This run uses the IHP SG13G2 PDK with a modified .lib file. The gates' delay, capacitance and power values were changed, so the results differ from those of the original IHP SG13G2. The other PDK files (.lef, .gds, wire RC) are unchanged.

[src/rtl/branch_resolve_ctrl_pkg.sv]
// Shared definitions for the ID-stage branch resolution controller.
// Holds the branch opcodes, the comparator forwarding selects and the controller states.
package branch_resolve_ctrl_pkg;

    localparam logic [5:0] OP_REGIMM = 6'b000001;
    localparam logic [5:0] OP_BEQ    = 6'b000100;
    localparam logic [5:0] OP_BNE    = 6'b000101;
    localparam logic [5:0] OP_BLEZ   = 6'b000110;
    localparam logic [5:0] OP_BGTZ   = 6'b000111;

    localparam logic [1:0] FWD_RF    = 2'b00;
    localparam logic [1:0] FWD_EXMEM = 2'b01;
    localparam logic [1:0] FWD_MEMWB = 2'b10;

    typedef enum logic [1:0] {
        IDLE    = 2'd0,
        STALL   = 2'd1,
        RESOLVE = 2'd2
    } state_t;

    function automatic logic isBranchOp(input logic [5:0] op);
        return (op == OP_REGIMM) || (op == OP_BEQ) || (op == OP_BNE) ||
               (op == OP_BLEZ) || (op == OP_BGTZ);
    endfunction

    // Only beq/bne compare two registers; the other branches test rs alone.
    function automatic logic usesRt(input logic [5:0] op);
        return (op == OP_BEQ) || (op == OP_BNE);
    endfunction

endpackage

[src/rtl/branch_resolve_ctrl_hazard_detect.sv]
// Per-operand stall need and comparator forward select for one branch source register.
// Register 0 is hard-wired, so it never creates a hazard or a forward.
module branch_hazard_detect
    import branch_resolve_ctrl_pkg::*;
(
    input  logic       i_use,
    input  logic [4:0] i_reg,
    input  logic       i_exRegWrite,
    input  logic       i_exMemRead,
    input  logic [4:0] i_exRd,
    input  logic       i_memRegWrite,
    input  logic       i_memMemRead,
    input  logic [4:0] i_memRd,
    input  logic       i_wbRegWrite,
    input  logic [4:0] i_wbRd,
    output logic [1:0] o_need,
    output logic [1:0] o_fwd
);

    logic w_active;
    logic w_exHit;
    logic w_memHit;
    logic w_wbHit;

    assign w_active = i_use && (i_reg != 5'd0);
    assign w_exHit  = w_active && i_exRegWrite && (i_exRd == i_reg);
    assign w_memHit = w_active && i_memRegWrite && (i_memRd == i_reg);
    assign w_wbHit  = w_active && i_wbRegWrite && (i_wbRd == i_reg);

    // An EX load needs its value to reach WB, so it costs one more cycle than an ALU result.
    always_comb begin
        o_need = 2'd0;
        if (w_exHit) begin
            o_need = i_exMemRead ? 2'd2 : 2'd1;
        end else if (w_memHit && i_memMemRead) begin
            o_need = 2'd1;
        end
    end

    always_comb begin
        o_fwd = FWD_RF;
        if (w_memHit && !i_memMemRead) begin
            o_fwd = FWD_EXMEM;
        end else if (w_wbHit) begin
            o_fwd = FWD_MEMWB;
        end
    end

endmodule

[src/rtl/branch_resolve_ctrl.sv]
// Sequences the ID-stage branch comparator: stalls on operand hazards, selects forwarding,
// then drives PCSrc/FlushIFID from the comparator result and keeps saturating statistics.
module branch_resolve_ctrl
    import branch_resolve_ctrl_pkg::*;
#(
    parameter int CNT_W = 16
) (
    input  logic             Clk,
    input  logic             Reset,
    input  logic             BranchValid,
    input  logic [5:0]       Opcode,
    input  logic [4:0]       Rs,
    input  logic [4:0]       Rt,
    input  logic             EX_RegWrite,
    input  logic             EX_MemRead,
    input  logic [4:0]       EX_Rd,
    input  logic             MEM_RegWrite,
    input  logic             MEM_MemRead,
    input  logic [4:0]       MEM_Rd,
    input  logic             TakenIn,
    output logic             Stall,
    output logic [1:0]       ForwardA,
    output logic [1:0]       ForwardB,
    output logic             PCSrc,
    output logic             FlushIFID,
    output logic [CNT_W-1:0] BranchCount,
    output logic [CNT_W-1:0] TakenCount
);

    state_t           r_state;
    logic [1:0]       r_stallCnt;
    logic [CNT_W-1:0] r_branchCount;
    logic [CNT_W-1:0] r_takenCount;
    logic             r_wbRegWrite;
    logic [4:0]       r_wbRd;

    logic       w_isBranch;
    logic       w_useRt;
    logic [1:0] w_needA;
    logic [1:0] w_needB;
    logic [1:0] w_need;
    logic [1:0] w_fwdA;
    logic [1:0] w_fwdB;
    logic       w_stall;
    logic       w_resolve;
    logic       w_showFwd;

    assign w_isBranch = BranchValid && isBranchOp(Opcode);
    assign w_useRt    = usesRt(Opcode);

    branch_hazard_detect u_hazardA (
        .i_use         (1'b1),
        .i_reg         (Rs),
        .i_exRegWrite  (EX_RegWrite),
        .i_exMemRead   (EX_MemRead),
        .i_exRd        (EX_Rd),
        .i_memRegWrite (MEM_RegWrite),
        .i_memMemRead  (MEM_MemRead),
        .i_memRd       (MEM_Rd),
        .i_wbRegWrite  (r_wbRegWrite),
        .i_wbRd        (r_wbRd),
        .o_need        (w_needA),
        .o_fwd         (w_fwdA)
    );

    branch_hazard_detect u_hazardB (
        .i_use         (w_useRt),
        .i_reg         (Rt),
        .i_exRegWrite  (EX_RegWrite),
        .i_exMemRead   (EX_MemRead),
        .i_exRd        (EX_Rd),
        .i_memRegWrite (MEM_RegWrite),
        .i_memMemRead  (MEM_MemRead),
        .i_memRd       (MEM_Rd),
        .i_wbRegWrite  (r_wbRegWrite),
        .i_wbRd        (r_wbRd),
        .o_need        (w_needB),
        .o_fwd         (w_fwdB)
    );

    assign w_need = (w_needA > w_needB) ? w_needA : w_needB;

    // A zero-need branch resolves in IDLE the same cycle it is decoded, so control is combinational.
    always_comb begin
        w_stall   = 1'b0;
        w_resolve = 1'b0;
        w_showFwd = 1'b0;
        if (!Reset) begin
            unique case (r_state)
                IDLE: begin
                    if (w_isBranch) begin
                        w_showFwd = 1'b1;
                        if (w_need == 2'd0) begin
                            w_resolve = 1'b1;
                        end else begin
                            w_stall = 1'b1;
                        end
                    end
                end
                STALL: begin
                    w_showFwd = 1'b1;
                    w_stall   = 1'b1;
                end
                RESOLVE: begin
                    w_showFwd = 1'b1;
                    w_resolve = 1'b1;
                end
                default: begin
                    w_stall = 1'b0;
                end
            endcase
        end
    end

    assign Stall       = w_stall;
    assign ForwardA    = w_showFwd ? w_fwdA : FWD_RF;
    assign ForwardB    = w_showFwd ? w_fwdB : FWD_RF;
    assign PCSrc       = w_resolve && TakenIn;
    assign FlushIFID   = w_resolve && TakenIn;
    assign BranchCount = r_branchCount;
    assign TakenCount  = r_takenCount;

    always_ff @(posedge Clk) begin
        if (Reset) begin
            r_state       <= IDLE;
            r_stallCnt    <= 2'd0;
            r_branchCount <= '0;
            r_takenCount  <= '0;
            r_wbRegWrite  <= 1'b0;
            r_wbRd        <= 5'd0;
        end else begin
            r_wbRegWrite <= MEM_RegWrite;
            r_wbRd       <= MEM_Rd;

            unique case (r_state)
                IDLE: begin
                    if (w_isBranch && (w_need != 2'd0)) begin
                        r_stallCnt <= w_need - 2'd1;
                        r_state    <= (w_need == 2'd1) ? RESOLVE : STALL;
                    end
                end
                STALL: begin
                    r_stallCnt <= r_stallCnt - 2'd1;
                    if (r_stallCnt <= 2'd1) begin
                        r_state <= RESOLVE;
                    end
                end
                RESOLVE: begin
                    r_state <= IDLE;
                end
                default: begin
                    r_state <= IDLE;
                end
            endcase

            if (w_resolve && (r_branchCount != {CNT_W{1'b1}})) begin
                r_branchCount <= r_branchCount + 1'b1;
            end
            if (w_resolve && TakenIn && (r_takenCount != {CNT_W{1'b1}})) begin
                r_takenCount <= r_takenCount + 1'b1;
            end
        end
    end

endmodule

[config.mk]
export PLATFORM = ihp-sg13g2
export DESIGN_NAME = branch_resolve_ctrl
export DESIGN_NICKNAME = d
export VERILOG_FILES = /design/src/rtl/branch_resolve_ctrl_pkg.sv /design/src/rtl/branch_resolve_ctrl_hazard_detect.sv /design/src/rtl/branch_resolve_ctrl.sv
export SDC_FILE = /design/constraint.sdc
export NUM_CORES = 1
export LEC_CHECK = 0
export BUFFER_PORTS_ARGS = -buffer_cell sg13g2_buf_2
export CORE_ASPECT_RATIO = 1.75
export CORE_MARGIN = 25
export CORE_UTILIZATION = 45
export DETAILED_ROUTE_END_ITERATION = 7
export HOLD_SLACK_MARGIN = 0.15
export LIB_FILES = /design/modified/sg13g2_stdcell_typ_1p20V_25C.lib
export MAX_ROUTING_LAYER = Metal4
export PLACE_DENSITY = 0.77
export SETUP_SLACK_MARGIN = 0.5
export SLEW_MARGIN = 0
export SYNTH_ARGS = -nofsm -noshare
export SYNTH_HDL_FRONTEND = slang
export SYNTH_SLANG_ARGS = --single-unit
[constraint.sdc]
create_clock -name Clk -period 6.05 [get_ports Clk]
set_clock_uncertainty 0.1 [all_clocks]
set_input_delay 0.605 -clock Clk [delete_from_list [all_inputs] [get_ports Clk]]
set_output_delay 0.605 -clock Clk [all_outputs]
set_load 0.005 [all_outputs]
[ihp-sg13g2_excerpts/config.mk]
# Excerpt of ihp-sg13g2/config.mk
# The design's config.mk overrides what is set with ?=.
export DONT_USE_CELLS += \
sg13g2_lgcp_1 \
sg13g2_sighold \
sg13g2_slgcp_1 \
sg13g2_dfrbp_2
export CORE_MARGIN ?= 17.5
export PLACE_DENSITY ?= 0.65
export MIN_ROUTING_LAYER    ?= Metal2
export MAX_ROUTING_LAYER    ?= Metal5
[ihp-sg13g2_excerpts/tech.lef]
# Excerpt of ihp-sg13g2/lef/sg13g2_tech.lef
LAYER Metal1
  TYPE ROUTING ;
  DIRECTION HORIZONTAL ;
  PITCH 0.42 ;
  WIDTH 0.16 ;
END Metal1
LAYER Metal2
  TYPE ROUTING ;
  DIRECTION VERTICAL ;
  PITCH 0.48 ;
  WIDTH 0.20 ;
END Metal2
LAYER Metal3
  TYPE ROUTING ;
  DIRECTION HORIZONTAL ;
  PITCH 0.42 ;
  WIDTH 0.20 ;
END Metal3
LAYER Metal4
  TYPE ROUTING ;
  DIRECTION VERTICAL ;
  PITCH 0.48 ;
  WIDTH 0.20 ;
END Metal4
LAYER Metal5
  TYPE ROUTING ;
  DIRECTION HORIZONTAL ;
  PITCH 0.42 ;
  WIDTH 0.20 ;
END Metal5
# Excerpt of ihp-sg13g2/lef/sg13g2_stdcell.lef
SITE CoreSite
  CLASS CORE ;
  SIZE 0.48 BY 3.78 ;
END CoreSite
[ihp-sg13g2_excerpts/setRC.tcl]
# Excerpt of ihp-sg13g2/setRC.tcl
# Resistance in kohm and capacitance in pF, per um of wire. Final timing uses extracted values instead.
set_layer_rc -layer Metal2 -resistance 2.53519E-03 -capacitance 1.69121E-04
set_layer_rc -layer Metal3 -resistance 1.54329E-03 -capacitance 1.82832E-04
set_layer_rc -layer Metal4 -resistance 6.31424E-04 -capacitance 1.66454E-04
set_layer_rc -layer Metal5 -resistance 6.84051E-04 -capacitance 8.57431E-05
set_wire_rc -signal -resistance 2.07259E-03 -capacitance 1.73072E-04
set_wire_rc -clock -resistance 2.48603E-03 -capacitance 1.44812E-04
[ihp-sg13g2_excerpts/modified/cells.lib]
/* Modified .lib (not the original IHP SG13G2 values) */
/* Excerpt of the modified library that the flow read. Cells: for some kinds of gate, the type with
   the most instances after synthesis of the first run. It also covers part of the worst setup path
   after layout of the first run. Delay tables are given for some arcs of that path, cut to the rows
   and columns near its slews and loads. Of an arc's conditions, only those that set its delay on
   the path are kept. Further tables are examples, with their first few index points only. Other
   cells, attributes and tables are omitted. */
/* /design/modified/sg13g2_stdcell_typ_1p20V_25C.lib (modified) */
library (sg13g2_stdcell_typ_1p20V_25C) {
  delay_model : table_lookup;
  capacitive_load_unit (1,pf);
  leakage_power_unit : "1pW";
  time_unit : "1ns";
  voltage_unit : "1V";
  input_threshold_pct_fall : 50;
  input_threshold_pct_rise : 50;
  nom_voltage : 1.2;
  output_threshold_pct_fall : 50;
  output_threshold_pct_rise : 50;
  slew_lower_threshold_pct_fall : 20;
  slew_lower_threshold_pct_rise : 20;
  slew_upper_threshold_pct_fall : 80;
  slew_upper_threshold_pct_rise : 80;
  power_lut_template (POWER_7x7ds1) {
    variable_1 : input_transition_time;
    variable_2 : total_output_net_capacitance;
  }
  lu_table_template (TIMING_DELAY_7x7ds1) {
    variable_1 : input_net_transition;
    variable_2 : total_output_net_capacitance;
  }
  power_lut_template (passive_POWER_7x1ds1) {
    variable_1 : input_transition_time;
  }
  cell (sg13g2_a21oi_1) {
    area : 9.072;
    cell_leakage_power : 109.898;
    pin (Y) {
      direction : "output";
      function : "!((A1*A2)+B1)";
    }
    pin (A1) {
      direction : "input";
      capacitance : 0.00256183;
      rise_capacitance : 0.00253803;
      fall_capacitance : 0.00258563;
    }
    pin (A2) {
      direction : "input";
      capacitance : 0.00259207;
      rise_capacitance : 0.00263145;
      fall_capacitance : 0.00255269;
    }
    pin (B1) {
      direction : "input";
      capacitance : 0.00244655;
      rise_capacitance : 0.00250648;
      fall_capacitance : 0.00238662;
    }
  }
  cell (sg13g2_a22oi_1) {
    area : 10.8486;
    pin (Y) {
      direction : "output";
      function : "!((A1*A2)+(B1*B2))";
      timing () {
        related_pin : "A2";
        timing_sense : negative_unate;
        timing_type : combinational;
        when : "(A1 * B1)";
        cell_rise (TIMING_DELAY_7x7ds1) {
          index_1 ("0.0966, 0.174");
          index_2 ("0.001, 0.0234");
          values ( \
            "0.130755, 0.32311", \
            "0.157652, 0.36366" \
          );
        }
      }
    }
    pin (A1) {
      direction : "input";
      capacitance : 0.00263807;
      rise_capacitance : 0.00261848;
      fall_capacitance : 0.00265765;
    }
    pin (A2) {
      direction : "input";
      capacitance : 0.00263134;
      rise_capacitance : 0.002675;
      fall_capacitance : 0.00258768;
    }
    pin (B1) {
      direction : "input";
      capacitance : 0.00258219;
      rise_capacitance : 0.00269879;
      fall_capacitance : 0.0024656;
    }
    pin (B2) {
      direction : "input";
      capacitance : 0.00256308;
      rise_capacitance : 0.00261697;
      fall_capacitance : 0.0025092;
    }
  }
  cell (sg13g2_and2_1) {
    area : 9.072;
    cell_leakage_power : 126.601;
    pin (X) {
      direction : "output";
      function : "(A*B)";
      timing () {
        related_pin : "A";
        timing_sense : positive_unate;
        timing_type : combinational;
        cell_rise (TIMING_DELAY_7x7ds1) {
          index_1 ("0.0186, 0.0966, 0.174");
          index_2 ("0.001, 0.0234");
          values ( \
            "0.078231, 0.159397", \
            "0.116215, 0.198529", \
            "0.141141, 0.22443" \
          );
        }
      }
    }
    pin (A) {
      direction : "input";
      capacitance : 0.00305107;
      rise_capacitance : 0.00305324;
      fall_capacitance : 0.00304889;
    }
    pin (B) {
      direction : "input";
      capacitance : 0.00304334;
      rise_capacitance : 0.0031074;
      fall_capacitance : 0.00297929;
    }
  }
  cell (sg13g2_buf_1) {
    area : 7.2576;
    cell_leakage_power : 79.4282;
    pin (X) {
      direction : "output";
      function : "A";
    }
    pin (A) {
      direction : "input";
      capacitance : 0.00205968;
      rise_capacitance : 0.00208638;
      fall_capacitance : 0.00203299;
    }
  }
  cell (sg13g2_buf_2) {
    area : 9.072;
    pin (X) {
      direction : "output";
      function : "A";
      timing () {
        related_pin : "A";
        timing_sense : positive_unate;
        timing_type : combinational;
        cell_rise (TIMING_DELAY_7x7ds1) {
          index_1 ("0.174, 0.3294, 0.6408");
          index_2 ("0.001, 0.0468");
          values ( \
            "0.144812, 0.234228", \
            "0.187934, 0.282552", \
            "0.247153, 0.353931" \
          );
        }
      }
    }
    pin (A) {
      direction : "input";
      capacitance : 0.00238353;
      rise_capacitance : 0.00242333;
      fall_capacitance : 0.00234372;
    }
  }
  cell (sg13g2_dfrbpq_1) {
    area : 48.9888;
    cell_leakage_power : 413.518;
    pin (Q) {
      direction : "output";
      function : "IQ";
      timing () {
        related_pin : "CLK";
        timing_sense : non_unate;
        timing_type : rising_edge;
        cell_rise (TIMING_DELAY_7x7ds1) {
          index_1 ("0.0186, 0.0966");
          index_2 ("0.001, 0.0234");
          values ( \
            "0.239157, 0.338981", \
            "0.296641, 0.397344" \
          );
        }
      }
    }
    pin (CLK) {
      direction : "input";
      capacitance : 0.00301895;
      rise_capacitance : 0.00323659;
      fall_capacitance : 0.00276504;
      internal_power () {
        rise_power (passive_POWER_7x1ds1) {
          index_1 ("0.0186, 0.0966");
          values ( \
            "0.0113782, 0.0109803" \
          );
        }
      }
    }
    pin (D) {
      direction : "input";
      capacitance : 0.00154739;
      rise_capacitance : 0.00153639;
      fall_capacitance : 0.00155839;
    }
    pin (RESET_B) {
      direction : "input";
      capacitance : 0.00554446;
      rise_capacitance : 0.00555528;
      fall_capacitance : 0.00553543;
    }
    ff (IQ,IQN) {
      clear : "RESET_B'";
      clocked_on : "CLK";
      next_state : "D";
    }
  }
  cell (sg13g2_inv_1) {
    area : 5.4432;
    cell_leakage_power : 39.692;
    pin (Y) {
      direction : "output";
      function : "!(A)";
      timing () {
        related_pin : "A";
        timing_sense : negative_unate;
        timing_type : combinational;
        cell_rise (TIMING_DELAY_7x7ds1) {
          index_1 ("0.0186, 0.0966");
          index_2 ("0.001, 0.0234, 0.039");
          values ( \
            "0.0273511, 0.112913, 0.170422", \
            "0.0529784, 0.169414, 0.229215" \
          );
        }
      }
    }
    pin (A) {
      direction : "input";
      capacitance : 0.00240866;
      rise_capacitance : 0.00245213;
      fall_capacitance : 0.0023652;
    }
  }
  cell (sg13g2_mux2_1) {
    area : 18.144;
    cell_leakage_power : 155.194;
    pin (X) {
      direction : "output";
      function : "(!S*A0)+(S*A1)";
      timing () {
        related_pin : "A0";
        timing_sense : positive_unate;
        timing_type : combinational;
        cell_rise (TIMING_DELAY_7x7ds1) {
          index_1 ("0.0186, 0.0966");
          index_2 ("0.001, 0.0234, 0.039");
          values ( \
            "0.114311, 0.216491, 0.280719", \
            "0.165695, 0.268357, 0.332724" \
          );
        }
      }
      internal_power () {
        related_pin : "S";
        rise_power (POWER_7x7ds1) {
          index_1 ("0.0186, 0.0966");
          index_2 ("0.001, 0.0234");
          values ( \
            "0.0129798, 0.013524", \
            "0.0128492, 0.0133658" \
          );
        }
      }
    }
    pin (A0) {
      direction : "input";
      capacitance : 0.0025303;
      rise_capacitance : 0.00256894;
      fall_capacitance : 0.00249165;
    }
    pin (A1) {
      direction : "input";
      capacitance : 0.002625;
      rise_capacitance : 0.00266348;
      fall_capacitance : 0.00258651;
    }
    pin (S) {
      direction : "input";
      capacitance : 0.00459578;
      rise_capacitance : 0.0046379;
      fall_capacitance : 0.00455367;
    }
  }
  cell (sg13g2_nand2_1) {
    area : 7.2576;
    cell_leakage_power : 49.5598;
    pin (Y) {
      direction : "output";
      function : "!(A*B)";
      timing () {
        related_pin : "B";
        timing_sense : negative_unate;
        timing_type : combinational;
        cell_fall (TIMING_DELAY_7x7ds1) {
          index_1 ("0.3294, 0.6408");
          index_2 ("0.001, 0.0234");
          values ( \
            "0.13573, 0.363951", \
            "0.171586, 0.481124" \
          );
        }
      }
    }
    pin (A) {
      direction : "input";
      capacitance : 0.00366513;
      rise_capacitance : 0.0037181;
      fall_capacitance : 0.00361216;
    }
    pin (B) {
      direction : "input";
      capacitance : 0.00378221;
      rise_capacitance : 0.00393196;
      fall_capacitance : 0.00363245;
    }
  }
  cell (sg13g2_nor2_1) {
    area : 7.2576;
    cell_leakage_power : 75.4604;
    pin (Y) {
      direction : "output";
      function : "!(A+B)";
      timing () {
        related_pin : "B";
        timing_sense : negative_unate;
        timing_type : combinational;
        cell_rise (TIMING_DELAY_7x7ds1) {
          index_1 ("0.0966, 0.174");
          index_2 ("0.001, 0.0234");
          values ( \
            "0.0874775, 0.304782", \
            "0.106011, 0.354673" \
          );
        }
      }
    }
    pin (A) {
      direction : "input";
      capacitance : 0.00319271;
      rise_capacitance : 0.00316279;
      fall_capacitance : 0.00322264;
    }
    pin (B) {
      direction : "input";
      capacitance : 0.00306501;
      rise_capacitance : 0.00314241;
      fall_capacitance : 0.00298761;
    }
  }
  cell (sg13g2_o21ai_1) {
    area : 9.072;
    cell_leakage_power : 119.042;
    pin (Y) {
      direction : "output";
      function : "!((A1+A2)*B1)";
      timing () {
        related_pin : "A2";
        timing_sense : negative_unate;
        timing_type : combinational;
        cell_rise (TIMING_DELAY_7x7ds1) {
          index_1 ("0.0966, 0.174, 0.3294, 0.6408");
          index_2 ("0.001, 0.0234, 0.039, 0.0648");
          values ( \
            "0.115146, 0.33011, 0.471228, 0.70374", \
            "0.14219, 0.375701, 0.517394, 0.749957", \
            "0.181207, 0.460455, 0.610497, 0.846278", \
            "0.238792, 0.595771, 0.773428, 1.03156" \
          );
        }
      }
    }
    pin (A1) {
      direction : "input";
      capacitance : 0.00418072;
      rise_capacitance : 0.00429558;
      fall_capacitance : 0.00406586;
    }
    pin (A2) {
      direction : "input";
      capacitance : 0.00414234;
      rise_capacitance : 0.00437415;
      fall_capacitance : 0.00391054;
    }
    pin (B1) {
      direction : "input";
      capacitance : 0.00397994;
      rise_capacitance : 0.00409153;
      fall_capacitance : 0.00386835;
    }
  }
  cell (sg13g2_or3_1) {
    area : 12.7008;
    cell_leakage_power : 104.854;
    pin (X) {
      direction : "output";
      function : "(A+B+C)";
      timing () {
        related_pin : "A";
        timing_sense : positive_unate;
        timing_type : combinational;
        cell_rise (TIMING_DELAY_7x7ds1) {
          index_1 ("0.0186, 0.0966");
          index_2 ("0.001, 0.0234, 0.039");
          values ( \
            "0.0806955, 0.165246, 0.219884", \
            "0.131802, 0.216846, 0.271434" \
          );
        }
      }
    }
    pin (A) {
      direction : "input";
      capacitance : 0.00267206;
      rise_capacitance : 0.00268295;
      fall_capacitance : 0.00266117;
    }
    pin (B) {
      direction : "input";
      capacitance : 0.00260346;
      rise_capacitance : 0.00264131;
      fall_capacitance : 0.00256561;
    }
    pin (C) {
      direction : "input";
      capacitance : 0.00247517;
      rise_capacitance : 0.00257437;
      fall_capacitance : 0.00237598;
    }
  }
  cell (sg13g2_tiehi) {
    area : 7.2576;
    cell_leakage_power : 51.6788;
    pin (L_HI) {
      direction : "output";
      function : "1";
    }
  }
  cell (sg13g2_xor2_1) {
    area : 14.5152;
    cell_leakage_power : 151.55;
    pin (X) {
      direction : "output";
      function : "(A^B)";
      timing () {
        related_pin : "A";
        timing_sense : non_unate;
        timing_type : combinational;
        cell_rise (TIMING_DELAY_7x7ds1) {
          index_1 ("0.0186, 0.0966, 0.174");
          index_2 ("0.001, 0.0234, 0.039");
          values ( \
            "0.0933747, 0.303161, 0.446842", \
            "0.13887, 0.35579, 0.499939", \
            "0.166712, 0.400092, 0.545448" \
          );
        }
      }
      internal_power () {
        related_pin : "B";
        rise_power (POWER_7x7ds1) {
          index_1 ("0.0186, 0.0966, 0.174");
          index_2 ("0.001, 0.0234, 0.039");
          values ( \
            "0.00972223, 0.00914937, 0.0088532", \
            "0.00876879, 0.00869283, 0.00850148", \
            "0.00855583, 0.00858481, 0.00844438" \
          );
        }
      }
    }
    pin (A) {
      direction : "input";
      capacitance : 0.00476857;
      rise_capacitance : 0.00482533;
      fall_capacitance : 0.00471181;
    }
    pin (B) {
      direction : "input";
      capacitance : 0.00426256;
      rise_capacitance : 0.00432992;
      fall_capacitance : 0.00419519;
    }
  }
}
Results with the modified .lib:
After elaboration in Yosys (flattened, before gate mapping)
Cells that the tools add are included.
{ "classes": {"n_lt_le_gt_ge": 2, "muxes": 29, "n_eq_ne": 18, "n_addsub": 4, "reduce_logical": 37} }
{ "op_table": {"columns": ["op", "count"], "rows": [
  ["adder 16 x 1 -> 16 bit, second input constant", 2],
  ["inequality test 16 bit, second input constant", 2],
  ["equality test 5 bit", 6],
  ["2-to-1 mux 2 bit", 14],
  ["equality test 6 x 3 -> 1 bit, second input constant", 4],
  ["logical AND 1 bit", 22],
  ["2-to-1 mux 1 bit", 10],
  ["nonzero test 5 bit", 2],
  ["one-hot mux 2 bit (2 select lines)", 2],
  ["equality test 6 x 1 -> 1 bit, second input constant", 1],
  ["one-hot mux 1 bit (2 select lines)", 3],
  ["logical OR 1 bit", 5],
  ["equality test 2 x 1 -> 1 bit, second input constant", 2],
  ["logical NOT 2 bit", 2],
  ["inequality test 2 bit, second input constant", 2],
  ["AND reduction 2 bit", 2],
  ["nonzero test 2 bit", 2],
  ["subtractor 2 x 1 -> 2 bit, second input constant", 2],
  ["equality test 2 bit, second input constant", 1],
  ["greater-than comparator 2 bit", 1],
  ["less-or-equal comparator 2 x 1 -> 1 bit, second input constant", 1],
  ["OR reduction 2 bit", 1],
  ["logical NOT 1 bit", 1]
]} }
{ "word_totals": {"inputBits": 34, "word_cells": 96, "output_inout_bits": 39, "ff_bits": 42} }

Logic depth before layout (Yosys ltp)
Gate-level depths: netlist of the first run.
{ "depth": {"depth_word": 17, "mapped_depth": 10, "depth_no_buf": 7} }

Modules after synthesis
A second synthesis of the first run with hierarchy kept.
{ "unflattened": {"cells_unflattened": 343, "area_unflattened_um2": 5125.6} }
{ "by_module_without_submodules": {"columns": ["mod", "instances", "area_per_inst_um2", "cells_per_inst"], "rows": [
  ["branch_resolve_ctrl", 1, 4269.2, 275],
  ["branch_hazard_detect", 2, 428.2, 34]
]} }

Worst setup path before layout of the first run
No wires, ideal clock.
{ "synth_path": {"path_type": "input to output", "startpoint": "input Rs[3]", "endpoint": "output PCSrc", "t_arrival_ns": 2.337, "path_stages": 10, "setup_slack_ns": 3.008, "n_path_buf": 3, "required_time_ns": 5.345, "cell_sequence": "nor4_2 -> a221oi_1 -> a22oi_1 -> nand3_1 -> o21ai_1 -> buf_4 -> buf_8 -> nand2_1 -> nor2_1 -> buf_1"} }
{ "synth_between": {"elab_chain_len": 14, "elab_cells_between_ends": 18} }
{ "synth_lines": {"columns": ["item", "line_no", "rtl"], "rows": [
  ["start, declared", "branch_resolve_ctrl.sv:12", "input logic [4:0] Rs,"],
  ["nonzero test 5 bit", "branch_resolve_ctrl_hazard_detect.sv:25", "assign w_active = i_use && (i_reg != 5'd0);"],
  ["logical AND 1 bit (2 in a row)", "branch_resolve_ctrl_hazard_detect.sv:27", "assign w_memHit = w_active && i_memRegWrite && (i_memRd == i_reg);"],
  ["logical AND 1 bit", "branch_resolve_ctrl_hazard_detect.sv:35", "end else if (w_memHit && i_memMemRead) begin"],
  ["2-to-1 mux 1 bit", "branch_resolve_ctrl_hazard_detect.sv:35", null],
  ["2-to-1 mux 2 bit *", "branch_resolve_ctrl_hazard_detect.sv:33", "if (w_exHit) begin"],
  ["greater-than comparator 2 bit", "branch_resolve_ctrl.sv:81", "assign w_need = (w_needA > w_needB) ? w_needA : w_needB;"],
  ["2-to-1 mux 2 bit *", "branch_resolve_ctrl.sv:81", null],
  ["logical NOT 2 bit *", "branch_resolve_ctrl.sv:93", "if (w_need == 2'd0) begin"],
  ["2-to-1 mux 1 bit *", "branch_resolve_ctrl.sv:93", null],
  ["2-to-1 mux 1 bit *", "branch_resolve_ctrl.sv:91", "if (w_isBranch) begin"],
  ["one-hot mux 1 bit (2 select lines) *", "branch_resolve_ctrl.sv:89", "unique case (r_state)"],
  ["2-to-1 mux 1 bit *", "branch_resolve_ctrl.sv:88", "if (!Reset) begin"],
  ["logical AND 1 bit *", null, null],
  ["end, declared", "branch_resolve_ctrl.sv:24", "output logic PCSrc,"]
]} }
Mark *: on every way between the ends. The rest lies on a longest branch, timed or not.

Final worst setup path of the first run
{ "layout_path": {"startpoint": "input Rs[3]", "endpoint": "output FlushIFID"} }
{ "layout_between": {"elab_chain_len": 14, "elab_cells_between_ends": 18} }
{ "layout_lines": {"columns": ["item", "line_no", "rtl"], "rows": [
  ["nonzero test 5 bit", "branch_resolve_ctrl_hazard_detect.sv:25", null],
  ["logical AND 1 bit (2 in a row)", "branch_resolve_ctrl_hazard_detect.sv:27", null],
  ["logical AND 1 bit", "branch_resolve_ctrl_hazard_detect.sv:35", null],
  ["2-to-1 mux 1 bit", "branch_resolve_ctrl_hazard_detect.sv:35", null],
  ["2-to-1 mux 2 bit *", "branch_resolve_ctrl_hazard_detect.sv:33", null],
  ["greater-than comparator 2 bit", "branch_resolve_ctrl.sv:81", null],
  ["2-to-1 mux 2 bit *", "branch_resolve_ctrl.sv:81", null],
  ["logical NOT 2 bit *", "branch_resolve_ctrl.sv:93", null],
  ["2-to-1 mux 1 bit *", "branch_resolve_ctrl.sv:93", null],
  ["2-to-1 mux 1 bit *", "branch_resolve_ctrl.sv:91", null],
  ["one-hot mux 1 bit (2 select lines) *", "branch_resolve_ctrl.sv:89", null],
  ["2-to-1 mux 1 bit *", "branch_resolve_ctrl.sv:88", null],
  ["logical AND 1 bit *", "branch_resolve_ctrl.sv:119", "assign FlushIFID = w_resolve && TakenIn;"],
  ["end, declared", "branch_resolve_ctrl.sv:25", "output logic FlushIFID,"]
]} }
Marked as above.

Use of the excerpt's cells after synthesis of the first run
{ "synth_cell_usage": {"columns": ["cell", "count", "area_um2"], "rows": [
  ["dfrbpq_1", 42, 2057.5],
  ["nor2_1", 35, 254.0],
  ["xor2_1", 24, 348.4],
  ["inv_1", 21, 114.3],
  ["mux2_1", 19, 344.7],
  ["nand2_1", 18, 130.6],
  ["a21oi_1", 17, 154.2],
  ["o21ai_1", 8, 72.6],
  ["buf_1", 6, 43.5],
  ["or3_1", 5, 63.5],
  ["and2_1", 5, 45.4],
  ["a22oi_1", 3, 32.5],
  ["buf_2", 1, 9.1],
  ["tiehi", 1, 7.3],
  ["types not in the excerpt (17)", 123, 1384.4],
  ["all cells", 328, 5062.1]
]} }

Worst setup path after layout of the first run, arc by arc
With extracted wires. A load is pins plus wire; the timer also models wire resistance, so a delay can differ from the table's value at that load.
{ "layout_launch": {"path_type": "input to output", "input_arrival_ns": 0.6050} }
{ "layout_path_arcs": {"columns": ["cell", "arc", "edge_in_out", "input_wire_delay_ns", "input_slew_ns", "fanout", "load_pF", "arc_delay_ns"], "rows": [
  ["buf_2", "A->X", "fall->fall", 0.0001, 0.0001, 4, 0.0238, 0.1018],
  ["nor4_2", "A->Y", "fall->rise", 0.0003, 0.0587, 3, 0.0141, 0.3047],
  ["a221oi_1", "A2->Y", "rise->fall", 0.0001, 0.2631, 2, 0.0084, 0.2489],
  ["a22oi_1", "A2->Y", "fall->rise", 0.0001, 0.1734, 3, 0.0162, 0.2968],
  ["nand3_1", "C->Y", "rise->fall", 0.0002, 0.2531, 3, 0.0155, 0.3180],
  ["o21ai_1", "A2->Y", "fall->rise", 0.0002, 0.2425, 8, 0.0332, 0.5038],
  ["nand2_1", "B->Y", "rise->fall", 0.0003, 0.4755, 1, 0.0035, 0.1824],
  ["nor2_1", "B->Y", "fall->rise", 0.0000, 0.1273, 2, 0.0112, 0.1990],
  ["buf_2", "A->X", "rise->rise", 0.0002, 0.1815, 1, 0.0096, 0.1637]
]} }
{ "layout_path_end": {"t_arrival_ns": 2.9259, "required_time_ns": 5.3450, "setup_slack_ns": 2.4191} }

Results with the modified .lib:
==> Implementation_results.wiki, run 1 <==
{| class="wikitable"
! Metric !! Value
|-
| Outcome || finished clean
|-
| Number of routed nets with antenna violations || 0
|-
| Wire length of the first global-routing pass || 16.91 mm
|-
| Leakage component of the power || 273.9 nW
|-
| Via Count || 2605
|-
| Sequential fraction of design power || 0.652
|-
| Number of unique standard cell types used by synthesis || 31
|-
| Sum of negative setup slack || 0 ns
|-
| P per Cell Area || 96.65 nW/um^2
|-
| Net switching fraction of the power || 0.1597
|-
| Initial antenna violation count || 0
|-
| Fraction of layout cells with a size suffix above 1 || 0.1965
|-
| Y dimension of the die || 190.3 um
|-
| Clock tree from TritonCTS || built
|-
| Overall die width || 130.2 um
|-
| Top-level I/O count || 73
|-
| Count of cells along the worst register-to-register path || 8
|-
| Worst setup path category || input pin to primary output
|-
| Diode insertion count for antenna repair || 0
|-
| CP Max Fanout || 8
|-
| Via count of the first global-routing pass || 2519
|-
| Final cell count without fillers || 458
|-
| Placed cell count || 443
|-
| Register bit count reported by yosys || 42
|-
| Capture point of the worst reg-to-reg path || BranchCount[7]
|-
| CTS max path bufs || 2
|-
| Reported net switching power || 0.00009499 W
|-
| Post-placement cell area || 5937 um^2
|-
| CP delay by family, top || compound AO/OA/AOI/OAI gates
|-
| Resize count post-CTS || 0
|-
| Master cell of the clock root buffer || sg13g2_buf_4
|-
| # Max-Cap Violations || 0
|-
| Clock slew seen by the registers of the worst setup and hold paths || 0.06 ns
|-
| Number of H-tree levels || 3
|-
| Final weighted congestion in routability-driven placement || 0.6780
|-
| Total standard cell area after synthesis || 5062 um^2
|-
| Largest net degree at the start of global routing || 9
|-
| List of cells traversed by the critical path || buf_2, nor4_2, a221oi_1, a22oi_1, nand3_1, o21ai_1, nand2_1, nor2_1, buf_2
|-
| Total power draw || 0.0005948 W
|-
| FF-to-FF setup slack || 3.07 ns
|-
| Inserted tap cell count || 0
|-
| Sort of element at the end of the critical path || primary output
|-
| Global Route Usage Sum || 0.08603
|-
| Portion of total power attributed to combinational logic || 0.075
|-
| GR Overflow Total || 0
|-
| Seq/Total Area, Yosys || 0.4065
|-
| Routed length per placed instance || 23.78 um
|-
| Number of pins exceeding their max-slew limit in the final report || 0
|-
| Worst hold slack across all endpoints || 0.3955 ns
|-
| Register area || 2058 um^2
|-
| Depth of the worst hold-timing path || 1
|-
| Cell type with the highest occurrence count on the critical path || sg13g2_buf_2
|-
| Estimated wirelength of the detail-placed design || 9.094 mm
|-
| Final #Nets || 488
|-
| Primary flip-flop cell chosen by synthesis mapping || sg13g2_dfrbpq_1
|-
| Clock Power Share || 0.273
|-
| Unrepaired setup endpoints after global routing || false
|-
| Gate count of the mapped netlist || 328
|-
| Finished layout cell area || 6154 um^2
|-
| Detailed-routing iteration count for the pre-antenna-repair pass || 4
|-
| Footprint of the multi-input gates || 2698 um^2
|-
| Max Fclk || 275.4 MHz
|-
| Peak supply drop || 0.6968 mV
|-
| Layout fillers || 628
|-
| Critical Path Source Type || input pin
|-
| Transition time at the pin with the least slew margin || 0.5562 ns
|-
| TritonCTS sink count || 42
|-
| Initial DRC Count || 217
|-
| Max-fanout violation count || 0
|-
| Layout-stage area growth over the synthesis result || 21.58%
|-
| Count of buffers added by post-CTS timing repair for setup || 0
|-
| Number of failing hold endpoints at the final stage || 0
|-
| Hold Path Class || flip-flop to flip-flop
|-
| Setup violations, final || 0
|-
| Mean instance size in the synthesized netlist || 15.43 um^2
|-
| Clock Latency Late Sink || 0.30 ns
|-
| Hold buffer count at cts || 0
|-
| Buf/Inv on CP || 2
|-
| HP Start || r_stallCnt[0]
|-
| Period Utilization, post-route || 0.6002
|-
| Core outline area || 10840 um^2
|-
| Synthesis warning total || 1
|-
| Tmin final || 3.631 ns
|-
| Max-slew headroom || 0.7782
|-
| Highest cell delay on the worst timing path || 0.50 ns
|-
| Count of standard-cell rows || 36
|-
| Internal Pwr Total || 0.0004996 W
|-
| Number of buffers added by the clock tree synthesis step || 9
|-
| Port Buf Inserts || 72
|-
| Area enclosed by the die boundary || 24770 um^2
|-
| Arrival time worst endpoint || 2.93 ns
|-
| Average via count per standard cell || 5.688
|-
| DRC violation count after routing || 0
|-
| CP max-delay cell || sg13g2_o21ai_1
|-
| Hold Crit Endpoint || r_stallCnt[0]
|-
| Total Routed Length || 10.89 mm
|-
| Startpoint of the most critical register-to-register path || BranchCount[1]
|-
| Initial core utilization || 0.4669
|-
| Data required time at the worst endpoint || 5.34 ns
|}
## state kept, by name, summed over array words and instances (netlist names)
signal and cells:
r_wbRegWrite 1, TakenCount 16, r_state 2, r_stallCnt 2, r_wbRd 5, BranchCount 16
## stage by stage
step / setup WS [ns] / util
floorplan: 3.008 / -
global placement: 2.561 / 0.5475
detailed placement: 2.414 / 0.5475
CTS: 2.407 / 0.5676
global route: 2.158 / 0.5676
finish: 2.419 / 0.5676
## cells by family after synthesis
kind of cell    Yosys count  share of synthesized area
mux                      19                    0.06810
flops                    42                     0.4065
other cells               1                   0.001434
simple gates            167                     0.3079
xor+xnor                 30                    0.08602
compound gates           35                    0.07095
buf+inv                  34                    0.05914
## power by group through the flow
stage | clock (W) | combinational (W) | sequential, W
detailed placement | 0 | 0.0000439 | 0.000394
global route | 0.000179 | 0.0000493 | 0.000387
global placement | 0 | 0.0000427 | 0.000394
floorplan | 0 | 0.0000286 | 0.000394
finish | 0.000163 | 0.0000445 | 0.000388
CTS | 0.000167 | 0.0000439 | 0.000388
## cell usage after synthesis, drive strengths merged (8+ instances only)
cell type	instances	area, um^2
a21oi	17	154.2
dfrbpq	42	2058
nand3	12	108.9
nor2b	28	254.0
nor3	17	154.2
buf	13	185.1
nor4	15	185.1
nand2	18	130.6
nand4	17	185.1
o21ai	8	72.58
mux2	19	344.7
nor2	35	254.0
xor2	24	348.4
inv	21	114.3
## how the worst max path moves through the flow
stage	start	to	slack [ns]	depth (start not counted)
after global routing	Rs[3]	FlushIFID	2.16	9
after global placement	Rs[3]	PCSrc	2.56	9
after floorplan	Rs[3]	PCSrc	3.01	10
after CTS	Rs[3]	FlushIFID	2.41	9
final	Rs[3]	FlushIFID	2.42	9
after detailed placement	Rs[3]	FlushIFID	2.41	9
## cells in the final DEF (no fill, tap or decap)
cell             synthesis  routed
sg13g2_nor2_1           35      35
sg13g2_buf_1             6      15
sg13g2_a221oi_1          6       6
sg13g2_a22oi_1           3       3
sg13g2_xnor2_1           6       6
sg13g2_a21o_1            1       1
sg13g2_xor2_1           24      24
sg13g2_nor2b_1          28      28
sg13g2_and2_1            5       5
sg13g2_tiehi             1      42
sg13g2_nand2_1          18      18
sg13g2_and4_1            4       4
sg13g2_nand3b_1          2       2
sg13g2_buf_2             1      72
sg13g2_nand2b_1          4       4
sg13g2_nor3_1           17      17
sg13g2_a21oi_1          17      17
sg13g2_and3_1            3       3
sg13g2_nand3_1          12      12
sg13g2_nor4_1           13      13
sg13g2_mux2_1           19      19
sg13g2_or2_1             1       1
sg13g2_or2_2             1       1
sg13g2_buf_4             1      15
sg13g2_nor4_2            2       2
sg13g2_o21ai_1           8       8
sg13g2_or3_1             5       5
sg13g2_nand4_1          17      17
sg13g2_inv_1            21      21
sg13g2_dfrbpq_1         42      42
## area by class of cell
class / instances / area share
sequential: 42 / 0.3343
inverter: 21 / 0.01857
timing repair buffer: 87 / 0.1238
tie: 42 / 0.04953
clock buffer: 15 / 0.03538
multi-input combinational: 251 / 0.4384
## layer usage
metal	up-vias	GRT usage	wire length, um
Metal1	1394	-	-
Metal2	1122	0.1759	6114
Metal3	89	0.08170	4277
Metal4	0	0.001848	498
Metal5	-	-	0
No activity file was read; power rests on OpenSTA's default activity.
==> inputs of run 2 (changes only) <==
clock period = 3.4 ns   (was 6.05 ns; I/O delays follow)
Results with the modified .lib:
==> run 2 against run 1 <==
  * Worst setup slack worse by 1.7 ns
  * Clock power is 72% higher
  * Count of clock-buffer cells in the layout stayed put
  * Final area is 2.2% higher
  * Non-clock buffer count is 15 higher
  * Flip-flop and latch count stayed put
  * Die area stayed put
  * Wire length is 3.2% higher
  * Power is 77% higher
  * Largest cell class unchanged
==> Implementation_results.wiki, run 2 (synthesis gave the netlist of run 1 again) <==
{| class="wikitable"
! Metric !! Value
|-
| Detailed-routing iteration count for the pre-antenna-repair pass || 5 (was 4)
|-
| Total Routed Length || 11.24 mm (was 10.89 mm)
|-
| Sum of negative setup slack || 0 ns (unchanged)
|-
| Average via count per standard cell || 5.772 (was 5.688)
|-
| Commonest non-fill, non-tap cells in the layout || sg13g2_buf_2, sg13g2_dfrbpq_1, sg13g2_tiehi (unchanged)
|-
| TritonCTS sink count || 42 (unchanged)
|-
| Critical Path Source Type || input pin (unchanged)
|-
| Area enclosed by the die boundary || 24770 um^2 (unchanged)
|-
| CTS max path bufs || 2 (unchanged)
|-
| Core outline area || 10840 um^2 (unchanged)
|-
| Overall die width || 130.2 um (unchanged)
|-
| Leakage component of the power || 266.0 nW (was 273.9 nW)
|-
| Final weighted congestion in routability-driven placement || 0.7434 (was 0.6780)
|-
| Largest net degree at the start of global routing || 9 (unchanged)
|-
| Leading cell type in the layout, fill and taps excluded || sg13g2_buf_2 (unchanged)
|-
| Clock Latency Late Sink || 0.29 ns (was 0.30 ns)
|-
| Tmin final || 2.676 ns
|-
| Clock slew seen by the registers of the worst setup and hold paths || 0.06 ns (about the same)
|-
| FF-to-FF setup slack || 0.81 ns (was 3.07 ns)
|-
| Transition time at the pin with the least slew margin || 0.5578 ns (was 0.5562 ns)
|-
| Clock tree from TritonCTS || built (unchanged)
|-
| DRC violation count after routing || 0 (unchanged)
|-
| Fraction of layout cells with a size suffix above 1 || 0.2030 (was 0.1965)
|-
| Data required time at the worst endpoint || 2.96 ns (was 5.34 ns)
|-
| Worst setup path category || input pin to primary output (unchanged)
|-
| P per Cell Area || 167.5 nW/um^2 (was 96.65 nW/um^2)
|-
| Highest cell delay on the worst timing path || 0.29 ns (was 0.50 ns)
|-
| Top-level I/O count || 73 (unchanged)
|-
| Number of failing hold endpoints at the final stage || 0 (unchanged)
|-
| Max Fclk || 373.7 MHz
|-
| Max-slew headroom || 0.7775 (was 0.7782)
|-
| Sort of element at the end of the critical path || primary output (unchanged)
|-
| Count of cells along the worst register-to-register path || 9 (was 8)
|-
| Max-fanout violation count || 0 (unchanged)
|-
| Initial core utilization || 0.4669 (unchanged)
|-
| Cell type with the highest occurrence count on the critical path || sg13g2_buf_2 (unchanged)
|-
| # Max-Cap Violations || 0 (unchanged)
|-
| Via count of the first global-routing pass || 2654 (was 2519)
|-
| Estimated wirelength of the detail-placed design || 9.396 mm (was 9.094 mm)
|-
| Number of buffers added by the clock tree synthesis step || 9 (unchanged)
|-
| GR Overflow Total || 0 (unchanged)
|-
| Initial antenna violation count || 0 (unchanged)
|-
| Period Utilization, post-route || 0.7871
|-
| Master cell of the clock root buffer || sg13g2_buf_4 (unchanged)
|-
| Capture point of the worst reg-to-reg path || BranchCount[11] (was BranchCount[7])
|-
| Y dimension of the die || 190.3 um (unchanged)
|-
| HP Start || MEM_Rd[2] (was r_stallCnt[0])
|-
| Startpoint of the most critical register-to-register path || BranchCount[4] (was BranchCount[1])
|-
| Finished layout cell area || 6291 um^2 (was 6154 um^2)
|-
| CP delay by family, top || simple AND/OR/NAND/NOR gates (was compound AO/OA/AOI/OAI gates)
|-
| CP max-delay cell || sg13g2_nor4_2 (was sg13g2_o21ai_1)
|-
| Arrival time worst endpoint || 2.24 ns (was 2.93 ns)
|-
| Buf/Inv on CP || 3 (was 2)
|-
| Unrepaired setup endpoints after global routing || false (unchanged)
|-
| Peak supply drop || 2.835 mV (was 0.6968 mV)
|-
| Diode insertion count for antenna repair || 0 (unchanged)
|-
| Post-placement cell area || 5966 um^2 (was 5937 um^2)
|-
| Initial DRC Count || 248 (was 217)
|-
| Number of routed nets with antenna violations || 0 (unchanged)
|-
| CP Max Fanout || 4 (was 8)
|-
| Global Route Usage Sum || 0.08687 (was 0.08603)
|-
| Number of pins exceeding their max-slew limit in the final report || 0 (unchanged)
|-
| Port Buf Inserts || 72 (unchanged)
|-
| Routed length per placed instance || 23.75 um (was 23.78 um)
|-
| Total power draw || 0.001053 W (was 0.0005948 W)
|-
| List of cells traversed by the critical path || buf_2, nor4_2, a221oi_1, a22oi_1, nand3_1, o21ai_1, buf_2, nand2_1, nor2_2, buf_2 (was buf_2, nor4_2, a221oi_1, a22oi_1, nand3_1, o21ai_1, nand2_1, nor2_1, buf_2)
|-
| Hold Crit Endpoint || r_wbRd[2] (was r_stallCnt[0])
|-
| Number of cells on the critical path || 10 (was 9)
|-
| Layout-stage area growth over the synthesis result || 24.27% (was 21.58%)
|-
| Count of standard-cell rows || 36 (unchanged)
|-
| Number of H-tree levels || 3 (unchanged)
|-
| Final #Nets || 503 (was 488)
|-
| Hold Path Class || input pin to flip-flop (was flip-flop to flip-flop)
|-
| Outcome || finished clean (unchanged)
|-
| Depth of the worst hold-timing path || 2 (was 1)
|-
| Wire length of the first global-routing pass || 17.29 mm (was 16.91 mm)
|-
| Inserted tap cell count || 0 (unchanged)
|-
| Via Count || 2730 (was 2605)
|-
| Setup violations, final || 0 (unchanged)
|}
## run 2: repair_timing
item,in CTS,in global routing
gates resized for setup,1,3
pin swaps,1,5
hold buffers,0,0
endpoints found under the setup margin,2,21
cloned,0,0
setup buffers,1,10
## run 2: through the flow
stage | worst slack (ns) | utilization | cells | hold slack [ns]
2_1_floorplan | 0.8878 | - | 369 | 0.3257
3_3_place_gp | 0.5184 | 0.5502 | 447 | 0.3634
3_5_place_dp | 0.3760 | 0.5502 | 447 | 0.3992
4_1_cts | 0.5333 | 0.5720 | 463 | 0.1712
5_1_grt | 0.5180 | 0.5802 | 473 | 0.1615
6_report | 0.7238 | 0.5802 | 473 | 0.1902
## run 2: cell type report
type | count | area, um^2
Timing Repair Buffer | 102 | 876.4
Fill cell | 629 | 4552
Sequential cell | 42 | 2058
Clock buffer | 15 | 217.7
Inverter | 21 | 114.3
Multi-Input combinational cell | 251 | 2720
Tie cell | 42 | 304.8
## run 2: routing by layer
metal / global-route usage / routed length (um)
Metal5: - / 0
Metal4: 0.007761 / 809
Metal3: 0.08452 / 4270
Metal2: 0.1691 / 6156
## run 2: how the worst max path moves through the flow
stage	slack (ns)	endpoint	start
finish	0.72	PCSrc	Rs[4]
global route	0.52	FlushIFID	Rs[4]
CTS	0.53	FlushIFID	Rs[1]
detailed placement	0.38	FlushIFID	Rt[3]
global placement	0.52	TakenCount[12]	Rt[3]
floorplan	0.89	PCSrc	Rs[3]
## run 2: power by group
group,internal [W],switching (W)
clock network,0.000165,0.000116
logic,0.0000376,0.0000446
registers,0.000688,0.00000199
total,0.000890,0.000163
==> inputs of run 3 (changes only) <==
PLACE_DENSITY = 0.79   (was 0.77)
clock period = 2.3 ns   (was 3.4 ns; I/O delays follow)
Results with the modified .lib:
==> run 3 against run 2 <==
  * The run now ends with setup timing unresolved
  * Power increased by 57%
  * Flip-flop and latch count is the same
  * Cell count increased by 26%
  * Count of clock-buffer cells in the layout grew 1
  * Sequential power increased by 48%
  * Clock power increased by 54%
  * Combinational power is 140% higher
  * Sequential share of layout area decreased by 7.0 points
  * Highest routed layer unchanged
==> Implementation_results.wiki, run 3 (synthesis gave the netlist of run 1 again) <==
{| class="wikitable"
! Metric !! Value
|-
| Estimated wirelength of the detail-placed design || 10.38 mm (was 9.396 mm)
|-
| Data required time at the worst endpoint || 2.26 ns (was 2.96 ns)
|-
| Detailed-routing iteration count for the pre-antenna-repair pass || 5 (unchanged)
|-
| Period Utilization, post-route || 1.045
|-
| Initial antenna violation count || 0 (unchanged)
|-
| Port Buf Inserts || 72 (unchanged)
|-
| Wire length of the first global-routing pass || 21.33 mm (was 17.29 mm)
|-
| Transition time at the pin with the least slew margin || 0.3515 ns (was 0.5578 ns)
|-
| Final #Nets || 625 (was 503)
|-
| Inserted tap cell count || 0 (unchanged)
|-
| Layout-stage area growth over the synthesis result || 60.29% (was 24.27%)
|-
| Via count of the first global-routing pass || 3132 (was 2654)
|-
| Number of failing hold endpoints at the final stage || 0 (unchanged)
|-
| Number of pins exceeding their max-slew limit in the final report || 0 (unchanged)
|-
| Final weighted congestion in routability-driven placement || 0.6392 (was 0.7434)
|-
| Setup violations, final || 19 (was 0)
|-
| Y dimension of the die || 190.3 um (unchanged)
|-
| Max-fanout violation count || 0 (unchanged)
|-
| Post-placement cell area || 6748 um^2 (was 5966 um^2)
|-
| Diode insertion count for antenna repair || 0 (unchanged)
|-
| Layout fillers || 477 (was 629)
|-
| Peak supply drop || 3.500 mV (was 2.835 mV)
|-
| Count of standard-cell rows || 36 (unchanged)
|-
| Internal Pwr Total || 0.001373 W (was 0.0008903 W)
|-
| CTS max path bufs || 2 (unchanged)
|-
| Number of buffers added by the clock tree synthesis step || 9 (unchanged)
|-
| Sort of element at the end of the critical path || flip-flop (was primary output)
|-
| Routed length per placed instance || 24.69 um (was 23.75 um)
|-
| P per Cell Area || 203.3 nW/um^2 (was 167.5 nW/um^2)
|-
| GR Overflow Total || 0 (unchanged)
|-
| Initial core utilization || 0.4669 (unchanged)
|-
| Sequential fraction of design power || 0.619 (was 0.655)
|-
| Violations in the final reports || setup timing
|-
| Outcome || finished with violations (was finished clean)
|-
| Number of routed nets with antenna violations || 0 (unchanged)
|-
| # Max-Cap Violations || 0 (unchanged)
|-
| Master cell of the clock root buffer || sg13g2_buf_4 (unchanged)
|-
| Unrepaired setup endpoints after global routing || true (was false)
|-
| Via Count || 3276 (was 2730)
|-
| Largest net degree at the start of global routing || 9 (unchanged)
|-
| Metal3 routed wirelength || 4.996 mm (was 4.270 mm)
|-
| GR Metal3 Demand/Resource || 0.09450 (was 0.08452)
|-
| Max Fclk || 416.1 MHz
|-
| Metal4 demand-to-capacity share in global routing || 0.01090 (was 0.007761)
|-
| Footprint of the multi-input gates || 3010 um^2 (was 2720 um^2)
|-
| GR Metal2 Demand/Resource || 0.2210 (was 0.1691)
|-
| Core outline area || 10840 um^2 (unchanged)
|-
| Final cell count without fillers || 596 (was 473)
|-
| Clock Power Share || 0.263 (was 0.267)
|-
| Top-level I/O count || 73 (unchanged)
|-
| Area enclosed by the die boundary || 24770 um^2 (unchanged)
|-
| Post-Place Worst Slack || -0.2384 ns (was 0.3760 ns)
|-
| Clock slew seen by the registers of the worst setup and hold paths || 0.06 ns (about the same)
|-
| Reported net switching power || 0.0002765 W (was 0.0001629 W)
|-
| Max-slew headroom || 0.8598 (was 0.7775)
|-
| TritonCTS sink count || 42 (unchanged)
|-
| Commonest non-fill, non-tap cells in the layout || sg13g2_buf_1, sg13g2_buf_2, sg13g2_tiehi (was sg13g2_buf_2, sg13g2_dfrbpq_1, sg13g2_tiehi)
|-
| Worst setup path category || input pin to flip-flop (was input pin to primary output)
|-
| Overall die width || 130.2 um (unchanged)
|-
| Fraction of layout cells with a size suffix above 1 || 0.3054 (was 0.2030)
|-
| Global Route Usage Sum || 0.1074 (was 0.08687)
|-
| Register area || 2087 um^2 (was 2058 um^2)
|-
| CP Max Fanout || 7 (was 4)
|-
| Placed cell count || 523 (was 447)
|-
| Final Util || 0.7483 (was 0.5802)
|-
| Clock tree from TritonCTS || built (unchanged)
|-
| Initial DRC Count || 261 (was 248)
|-
| Leakage component of the power || 194.7 nW (was 266.0 nW)
|-
| Tmin final || 2.403 ns
|-
| DRC violation count after routing || 0 (unchanged)
|-
| Number of H-tree levels || 3 (unchanged)
|-
| Critical Path Source Type || input pin (unchanged)
|-
| Hold Path Class || input pin to flip-flop (unchanged)
|-
| Worst Slack Setup Final || -0.1035 ns (was 0.7238 ns)
|-
| GRT Max-Usage Layer || Metal2 (unchanged)
|-
| Total Routed Length || 14.72 mm (was 11.24 mm)
|-
| Leading cell type in the layout, fill and taps excluded || sg13g2_buf_1 (was sg13g2_buf_2)
|-
| Net switching fraction of the power || 0.1676 (was 0.1546)
|-
| Metal4 WL post-DR || 1.418 mm (was 809 um)
|-
| Average via count per standard cell || 5.497 (was 5.772)
|-
| Finished layout cell area || 8114 um^2 (was 6291 um^2)
|-
| Worst hold slack across all endpoints || 0.2300 ns (was 0.1902 ns)
|-
| Portion of total power attributed to combinational logic || 0.119 (was 0.078)
|-
| Post-route Metal2 wirelength || 8.301 mm (was 6.156 mm)
|-
| Clock Latency Late Sink || 0.31 ns (was 0.29 ns)
|-
| Arrival time worst endpoint || 2.36 ns (was 2.24 ns)
|}
## run 3: cell count changes in the layout (fill, tap and decap cells not counted), sizes merged
cell         before  now
buf             117  234
dlygate4sd3       0    6
## run 3: worst max-delay path, cell delays in order
cell	delay [ns]
sg13g2_buf_2	0.09
sg13g2_xor2_1	0.36
sg13g2_nor4_2	0.20
sg13g2_a22oi_1	0.22
sg13g2_nand3_1	0.20
sg13g2_o21ai_1	0.26
sg13g2_buf_8	0.16
sg13g2_buf_2	0.11
sg13g2_buf_16	0.10
sg13g2_nand4_1	0.14
sg13g2_a221oi_1	0.29
## run 3: timing repair
action	in CTS	in global routing
gates resized for setup	50	33
pin swaps	28	29
hold buffers	6	0
endpoints found under the hold margin	6	0
endpoints found under the setup margin	43	43
setup buffers	35	16
## run 3: layer usage
layer / part of all wire / vias up
Metal5: 0 / -
Metal1: - / 1672
Metal4: 0.096 / 0
Metal3: 0.34 / 179
Metal2: 0.56 / 1425
## run 3: path summary, 6_finish.rpt
path / startpoint / endpoint / slack [ns] / cells past startpoint
max reg2reg: r_state[1] / TakenCount[14] / 0.05 / 9
max: Rs[2] / TakenCount[14] / -0.10 / 11
min: Reset / TakenCount[3] / 0.23 / 3
min reg2reg: r_stallCnt[0] / r_stallCnt[0] / 0.41 / 1
## run 3: power groups by stage
stage	sequential, W	combinational, W	clock [W]
2_1_floorplan	0.00104	0.0000762	0
3_3_place_gp	0.00104	0.000135	0
3_5_place_dp	0.00104	0.000140	0
4_1_cts	0.00102	0.000167	0.000443
5_1_grt	0.00102	0.000210	0.000470
6_report	0.00102	0.000196	0.000433
## run 3: stage by stage
stage	TNS, ns	power, W
floorplan	0	0.001113
global placement	-1.207	0.001172
detailed placement	-3.913	0.001177
CTS	-0.04437	0.001629
global route	-2.691	0.001699
finish	-0.8698	0.001649
## run 3: cell type report
class / count / share of cell area
Multi-Input combinational cell: 251 / 0.3710
Timing Repair Buffer: 224 / 0.2925
Inverter: 21 / 0.01409
Sequential cell: 42 / 0.2572
Tie cell: 42 / 0.03757
Clock buffer: 16 / 0.02773
